## config.mk

```make
export PLATFORM = asap7
export DESIGN_NAME = enum_grant_sched
export DESIGN_NICKNAME = d
export VERILOG_FILES = /design/src/rtl/enum_grant_sched.sv
export SDC_FILE = /design/constraint.sdc
export NUM_CORES = 1
export LEC_CHECK = 0
export ABC_AREA = 1
export BUFFER_PORTS_ARGS = -buffer_cell BUFx4_ASAP7_75t_R
export CAP_MARGIN = 20
export CORE_MARGIN = 2
export CORE_UTILIZATION = 47
export CORNER = TC
export CTS_CLUSTER_SIZE = 24
export DETAILED_ROUTE_END_ITERATION = 8
export PLACE_DENSITY = 0.82
export SLEW_MARGIN = 20
export SYNTH_ARGS = -nofsm -noshare
export SYNTH_HDL_FRONTEND = slang
export SYNTH_SLANG_ARGS = --single-unit
```

## constraint.sdc

```tcl
# times in ps, capacitances in fF
create_clock -name clk -period 340 [get_ports clk]
set_input_delay 34 -clock clk [delete_from_list [all_inputs] [get_ports clk]]
set_output_delay 34 -clock clk [all_outputs]
set_load 10 [all_outputs]
```

## src/rtl/enum_grant_sched.sv

```systemverilog
// Round-robin scheduler granting one downstream valid/ready resource to NREQ requesters.
// A grant lasts until the owner drops its request or MAX_BEATS beats are accepted,
// followed by a single DONE cycle that advances the round-robin pointer.
module enum_grant_sched #(
  parameter int unsigned NREQ      = 4,
  parameter int unsigned MAX_BEATS = 8
) (
  input  logic                    clk,
  input  logic                    rst,
  input  logic [NREQ-1:0]         req,
  input  logic                    res_ready,
  output logic [NREQ-1:0]         gnt,
  output logic [$clog2(NREQ)-1:0] gnt_id,
  output logic                    res_valid,
  output logic [7:0]              beat_cnt,
  output logic [1:0]              state_o,
  output logic [31:0]             state_bits,
  output logic [31:0]             id_bits
);

  localparam int unsigned IdW      = $clog2(NREQ);
  localparam logic [7:0]  LastBeat = 8'(MAX_BEATS - 1);
  localparam logic [IdW-1:0] LastId = IdW'(NREQ - 1);

  typedef enum logic [1:0] {
    StIdle = 2'd0,
    StBusy = 2'd1,
    StDone = 2'd2
  } state_t;

  state_t         state_q, state_d;
  logic [IdW-1:0] id_q, id_d;
  logic [IdW-1:0] ptr_q, ptr_d;
  logic [7:0]     cnt_q, cnt_d;
  logic           found;
  logic [IdW-1:0] win;

  // State and datapath registers; reset drops any grant in flight without a DONE cycle.
  always_ff @(posedge clk) begin
    if (rst) begin
      state_q <= StIdle;
      id_q    <= '0;
      ptr_q   <= '0;
      cnt_q   <= '0;
    end else begin
      state_q <= state_d;
      id_q    <= id_d;
      ptr_q   <= ptr_d;
      cnt_q   <= cnt_d;
    end
  end

  // Round-robin search: first set request at or after ptr, wrapping modulo NREQ.
  always_comb begin
    int unsigned idx;
    found = 1'b0;
    win   = '0;
    idx   = 0;
    for (int unsigned i = 0; i < NREQ; i++) begin
      idx = (32'(ptr_q) + i) % NREQ;
      if (!found && req[IdW'(idx)]) begin
        found = 1'b1;
        win   = IdW'(idx);
      end
    end
  end

  // Next-state and datapath update.
  always_comb begin
    state_d = state_q;
    id_d    = id_q;
    ptr_d   = ptr_q;
    cnt_d   = cnt_q;
    case (state_q)
      StIdle: begin
        if (found) begin
          state_d = StBusy;
          id_d    = win;
          cnt_d   = '0;
        end
      end
      StBusy: begin
        // A beat accepted on the exit edge still counts.
        if (res_ready) begin
          cnt_d = cnt_q + 8'd1;
        end
        if (!req[id_q] || (res_ready && (cnt_q == LastBeat))) begin
          state_d = StDone;
        end
      end
      StDone: begin
        ptr_d   = (id_q == LastId) ? '0 : id_q + IdW'(1);
        state_d = StIdle;
      end
      default: begin
        // Unreachable encoding recovers to idle.
        state_d = StIdle;
      end
    endcase
  end

  // Outputs decoded from the registered state.
  always_comb begin
    gnt       = '0;
    res_valid = 1'b0;
    if (state_q == StBusy) begin
      gnt[id_q] = 1'b1;
      res_valid = 1'b1;
    end
    gnt_id   = id_q;
    beat_cnt = cnt_q;
    state_o  = state_q;
  end

  assign state_bits = 32'($bits(state_t));
  assign id_bits    = 32'(IdW);

endmodule

```

==> results of run 1 <==
sequential cells by signal, summed over array words and instances (netlist names):
register,cells
ptr_q,2
gnt_id,2
state_o,2
beat_cnt,8
area by class of cell:
type | instances | area (um^2) | share of cell area, %
Clock buffer | 4 | 0.335 | 1.44
Inverter | 29 | 1.34 | 5.75
Sequential cell | 14 | 4.08 | 17.5
Tie cell | 64 | 2.80 | 12.0
Tap cell | 48 | 1.40 | 6.00
Multi-Input combinational cell | 110 | 10.8 | 46.3
Timing Repair Buffer | 25 | 2.58 | 11.1
synth_stat cells (all sizes together):
cell and number:
AND3 3, OA21 3, OR3 7, OAI22 1, XOR2 1, TIELO 1, INV 29, NOR2 23
OR5 1, DFFHQN 14, BUF 66, NOR3 1, AO21 7, NAND2 29, OA211 1, TIEHI 1
AOI21 13, OAI21 10, NAND3 1, OA22 1, AND2 8
final timing paths:
check	to	startpoint	depth (start not counted)	slack [ps]
hold reg to reg	beat_cnt[1]	beat_cnt[1]	1	58
setup reg to reg	beat_cnt[0]	ptr_q[0]	9	50
hold / removal	beat_cnt[4]	rst	2	12
setup / recovery	beat_cnt[0]	ptr_q[0]	9	50
power by group:
part           switching, uW  internal [uW]  total [uW]  leakage (uW)
registers               6.24           56.6        62.8       0.00310
logic                    124           38.0         162        0.0146
clock network           16.9           14.4        31.3      0.000341
total                    147            109         256        0.0180
metrics by stage:
stage / util [%] / hold slack (ps) / std cells / worst slack, ps / area, um^2
after detailed placement: 53.4 / 58.6 / 290 / 53.8 / 23.0
after floorplan: - / 54.2 / 283 / 38.2 / 23.9
final: 54.2 / 11.8 / 294 / 50.1 / 23.3
after CTS: 54.2 / 11.2 / 294 / 51.8 / 23.3
after global routing: 54.2 / 10.1 / 294 / 42.5 / 23.3
after global placement: 53.4 / 58.3 / 290 / 60.5 / 23.0
cell families (layout without fill, tap and decap cells):
| kind of cell | after synthesis | after routing | synth area share, % |
|---|---|---|---|
| other | 2 | 64 | 0.413 |
| xor gates and xnor gates | 1 | 1 | 0.757 |
| AOI/OAI and AO/OA | 36 | 36 | 18.9 |
| and+or+nand+nor | 73 | 73 | 31.2 |
| DFF | 14 | 14 | 19.3 |
| buffers and inverters | 95 | 58 | 29.4 |
routing by layer:
metal / wire, um / global-route usage, % / share of wire, % / vias to the layer above
M7: 0 / 0 / 0 / -
M2: 151 / 9.25 / 31 / 700
M6: 0 / 0 / 0 / 0
M3: 219 / 10.5 / 46 / 118
M5: 48 / 2.40 / 10 / 0
M4: 61 / 3.12 / 13 / 58
M1: - / - / - / 605
worst max-delay path, cell delays in order (launching register included):
cell	delay [ps]
DFFHQNx1	76
BUFx3	34
NAND2x1	17
OAI21x1	19
NOR2x1	20
AOI21x1	32
INVx3	24
NAND2x2	13
NAND2x1	17
AND2x2	23
placed cells by master (no fill, tap or decap), types with 2 or more instances in the layout:
master,netlist,layout
NAND2x1,28,28
AOI21x1,13,13
BUFx4,0,23
OAI21x1,10,10
OR3x1,7,7
AND3x1,3,3
TIEHIx1,1,2
TIELOx1,1,62
DFFHQNx1,14,14
AND2x2,8,8
INVx1,25,25
OA21x2,3,3
NOR2x1,23,23
INVx2,3,3
BUFx2,65,3
AO21x1,7,7
==> summary by stage, run 1 <==
Outcome
The flow ran to the end, and the final reports show no timing, DRC or antenna violations.

Critical path
Along the worst path, the maximum fanout reaches 8. The nature of the critical path endpoint is a register. The critical path class is register to register.

The worst setup path is launched from a register. At the worst endpoint, the required time is 373 ps. The arrival time at the worst endpoint is 323 ps.

Logic synthesis
The top cell type by area accounts for ~22% of the synthesized area. The average cell area after synthesis is around 0.096 um^2. For this run, the number of Yosys warnings is 1. The total of flip-flops plus latches after synthesis is 14. The portion of the post-synthesis area used by sequential elements is about a fifth. Summed over all instances, the cell type with the most area after synthesis is BUFx2. Yosys attributes the largest share of cell area to BUFx2 (22%), DFFHQNx1 (19%), NAND2x1 (12%). Counting every instance in the synthesized netlist gives 221.

Counting distinct cell types in the post-synthesis netlist gives 25. The netlist area before placement is 21.2 um^2.

Floorplanning
The initial core utilization is 49.2%. The overall die area is 115 um^2. The placeable core region is roughly 43 um^2. The overall die width is 10.7 um. The die extent in y is between 10 and 15 um. 88 I/O pins were placed.

The count of standard-cell rows is 24.

Global route
For this run, the total global-route usage over all layers was measured as 5.19%. The global-route wire length before repair is 748 um. The total grt overflow is 0. The number of global-route vias before repair came to 1,459. The pin count of the biggest net entering global routing is 10.

Clocking
The clock input transition at the sequential cells of the worst setup and hold paths is 28 ps. The hold-fix buffer count after cts is 0. CTS built an H-tree with a depth of 1. The post-CTS setup buffer count is 0.

The total of cells resized after clock tree synthesis is 0. Clock latency on the worst-skew pair, taken at its later pin, is 44 ps. The clock passes through at most 2 buffers. For this design, the sink count on the clock tree is 14.

The CTS tree is built. Clock tree synthesis selected as its root buffer the cell BUFx2. The number of CTS-inserted buffers is 3.

Timing
The worst max-slew margin expressed relative to the limit is 76.4%. In the finished design, the share of the clock period the worst path needs comes to 85.3%. The final number of hold-violating endpoints is 0.

The shortest period the worst path allows is slightly below 300 ps. For the final routed database, the setup TNS stands at 0 ps. At the pin with the least slew margin, the transition time is ~75 ps. Between clock sinks in the finished design, the worst skew comes to 3.31 ps. Setup repair after global routing left no endpoint under its margin.

The final max-slew violation count is 0. Setup violations remaining at the end of the flow were counted as 0. The fmax is between 3000 and 4000 MHz.

Detailed routing
After detailed routing, the number of remaining DRC violations is 0. The routed length per instance is 1.63 um. The via density per instance is between 5 and 6. The routed layout has 1,481 vias. The detail route stage leaves a number of antenna-violating nets equal to 0. The first detailed-routing pass took 2 iterations. The final layout contains routed wiring with a total length of 480 um. The first routing iteration left 9 violations.

Finish
Fill cells in the final layout number 279. The post-route netlist has approximately a fifth of its cells at a drive strength greater than 1. The total number of nets in the final design is 254.

The signed area change from the synthesized netlist to the final layout is 10.1%. The diode insertion count for antenna repair is 0.

Placed design
The routability-driven placement congestion ratio is 0.517. Detailed placement ended at an HPWL of ~440 um. The port buffer count is 23.

Pwr
The worst vdd rail ir drop is 1.64 mV. The leakage power summed over all cells is 0.0180 uW. In this run the power density over the cells is ~11,000 nW/um^2. The total power is 256 uW.

Run
The max capacitance violation total is 0.

Worst hold path
The kind of path behind the tightest hold check is primary input to register.
No activity file was read; power rests on OpenSTA's default activity.
==> inputs of run 2 (changes only) <==
--- a/config.mk
+++ b/config.mk
@@ -6,7 +6,7 @@
 export NUM_CORES = 1
 export LEC_CHECK = 0
 export ABC_AREA = 1
-export BUFFER_PORTS_ARGS = -buffer_cell BUFx4_ASAP7_75t_R
+export BUFFER_PORTS_ARGS = -buffer_cell BUFx3_ASAP7_75t_R
 export CAP_MARGIN = 20
 export CORE_MARGIN = 2
 export CORE_UTILIZATION = 47
==> constraint.sdc (replaced) <==
# times in ps, capacitances in fF
create_clock -name clk -period 340 [get_ports clk]
set_input_delay 17 -clock clk [delete_from_list [all_inputs] [get_ports clk]]
set_output_delay 17 -clock clk [all_outputs]
set_load 10 [all_outputs]
==> summary by stage, run 2 (synthesis results as in run 1) <==
Detailed routing
The number of iterations in the first detailed-routing pass is 2 (unchanged). The via count is 1,495 (+0.95%). The number of antenna-violating nets in the routed design is 0 (unchanged). The violation count after the first detailed-route iteration is 9 (unchanged).

The post-detailed-route DRC marker count came to 0 (unchanged). The final wirelength is 469 um (-2.3%). The routed length per instance is 1.60 um (-2.3%). The via density per instance is 5.09 (+0.95%).

Timing
The worst-case hold slack is 6.20 ps (-5.59 ps). The final max-slew violation count is 0 (unchanged). The final number of hold-violating endpoints was 0 (unchanged).

The count of final setup violators came to 0 (unchanged). The post-route clock period utilization is 85.4% (+0.085 points). The shortest period the worst path allows is 290 ps (+0.290 ps).

The final worst clock skew is 2.85 ps (-0.460 ps). The worst max-slew margin expressed relative to the limit is 76.7% (+0.31 points). The sum of negative setup slack is 0 ps (unchanged). The pin slew with the least headroom to its limit came to 74.5 ps (-0.980 ps).

Setup repair after global routing left no endpoint under its margin. The fmax is 3450 MHz (-0.10%).

Critical path
The biggest fanout along the worst timing path is 12 (+4). The critical path is of the register to register type. The arrival time at the worst endpoint was 323 ps (about the same).

STA classifies the critical path startpoint as a register. The data required time at the worst endpoint is 373 ps (about the same). STA classifies the critical path endpoint as a register.

Finish
The diode insertion count for antenna repair is 0 (unchanged). Leaving out fill and tap cells, the most frequent cells in the layout are TIELOx1 (62), NAND2x1 (28), INVx1 (25). The number of flip-flops under the largest register name is 8 (unchanged). The utilization after layout was 53.4% (-0.81 points). The combined area of the multi-input logic cells is 10.8 um^2 (unchanged). The library cell used most frequently in the layout, excluding fill and tap cells, is TIELOx1. The register area is 4.08 um^2 (unchanged). The share of cells above drive strength 1 came to 19.5% (unchanged). The fill cell total of the finished layout was 261 (-6.5%). The total number of nets in the final design is 254 (unchanged). The signed area change from the synthesized netlist to the final layout is 8.46%.

Clocking
The number of CTS-inserted buffers is 3 (unchanged). The count of H-tree levels built during CTS is 1 (unchanged). The clock input transition at the sequential cells of the worst setup and hold paths is 26 ps (-2 ps). TritonCTS built the clock tree.

The TritonCTS sink count is 14 (unchanged). The cell sitting at the root of the clock tree is a BUFx2. The maximum clock path buffer count is 2 (unchanged). The insertion delay of the later-clocked pin in the worst-skew pair came to 42 ps (about the same).

The post-CTS setup buffer count was 0 (unchanged).

Worst hold path
The path class of the tightest hold or removal check is primary input to register.

Outcome
The run finished with clean final reports.

Floorplanning
The overall die area is 115 um^2 (unchanged). The die extent in y is 10.7 um (unchanged). The top-level port count is 88 (unchanged).

The overall die width is 10.7 um (unchanged). The placeable core region was 43.0 um^2 (unchanged). The initial core utilization is 49.2% (unchanged).

The count of standard-cell rows is 24 (unchanged).

Pwr
The leakage power summed over all cells is 0.0174 uW (-3.7%). The worst vdd rail ir drop is 1.72 mV (+4.9%). The power density relative to cell area is 11,000 nW/um^2 (+0.18%).

Global route
The total grt overflow is 0 (unchanged). The number of global-route vias before repair is 1,486 (+1.9%). The global-route usage over all layers is 5.03% (-0.16 points). The pin count of the biggest net entering global routing was 13 (+3). The global-route wire length before repair was 737 um (-1.5%).

Placed design
The routability-driven placement congestion ratio is 0.514 (-0.46%). The detailed placement HPWL is 432 um (-1.8%). The port buffer count came to 23 (unchanged).

Run
The max capacitance violation total is 0 (unchanged).
[run 2: worst paths after layout]
kind                                  start     endpoint  slack [ps]  cells after the start
worst max-delay path               ptr_q[0]  beat_cnt[1]          50                     10
worst min-delay path                    rst   state_o[0]           6                      3
worst max register to register     ptr_q[0]  beat_cnt[1]          50                     10
worst min register to register  beat_cnt[1]  beat_cnt[1]          59                      1
[run 2: layout make-up]
| class | instances | share of cell area, % |
|---|---|---|
| clock buffers | 4 | 1.46 |
| inverters | 29 | 5.84 |
| multi-input cells | 110 | 47.0 |
| flip-flops and latches | 14 | 17.8 |
| well taps | 48 | 6.09 |
| tie cells | 64 | 12.2 |
| repair buffers | 25 | 9.71 |
[run 2: per-layer routing]
layer  vias up  GRT usage [%]  wire (um)
M7           -              0          0
M3         130           10.4        216
M5           0           1.99         41
M1         605              -          -
M4          58           2.97         56
M6           0              0          0
M2         702           9.12        153
[run 2: power by group]
part	total, uW	switching [uW]	internal [uW]
logic	160	124	35.7
registers	62.5	5.93	56.6
clock network	30.3	15.9	14.4
[run 2: critical path, stage by stage (launching register included)]
cell and delay (ps):
DFFHQNx1 68, BUFx6f 33, INVx2 20, NAND2x1 17, NAND2x1 15, NOR2x1 15, AOI21x1 39, INVx3 24
NAND2x2 18, NAND2x1 15, AOI21x1 14
[run 2: timing repair]
item / CTS / global route
endpoints found under the hold margin: 3 / 0
gates resized for setup: 0 / 0
hold buffers: 1 / 0
[run 2: metrics by stage]
stage                     area, um^2  cells  setup slack, ps  power (uW)
after floorplan                 23.9    283             38.2         217
after global placement          22.6    289             53.9         224
after detailed placement        22.6    289             48.4         224
after CTS                       23.0    294             49.9         254
after global routing            23.0    294             37.6         262
final                           23.0    294             49.8         253
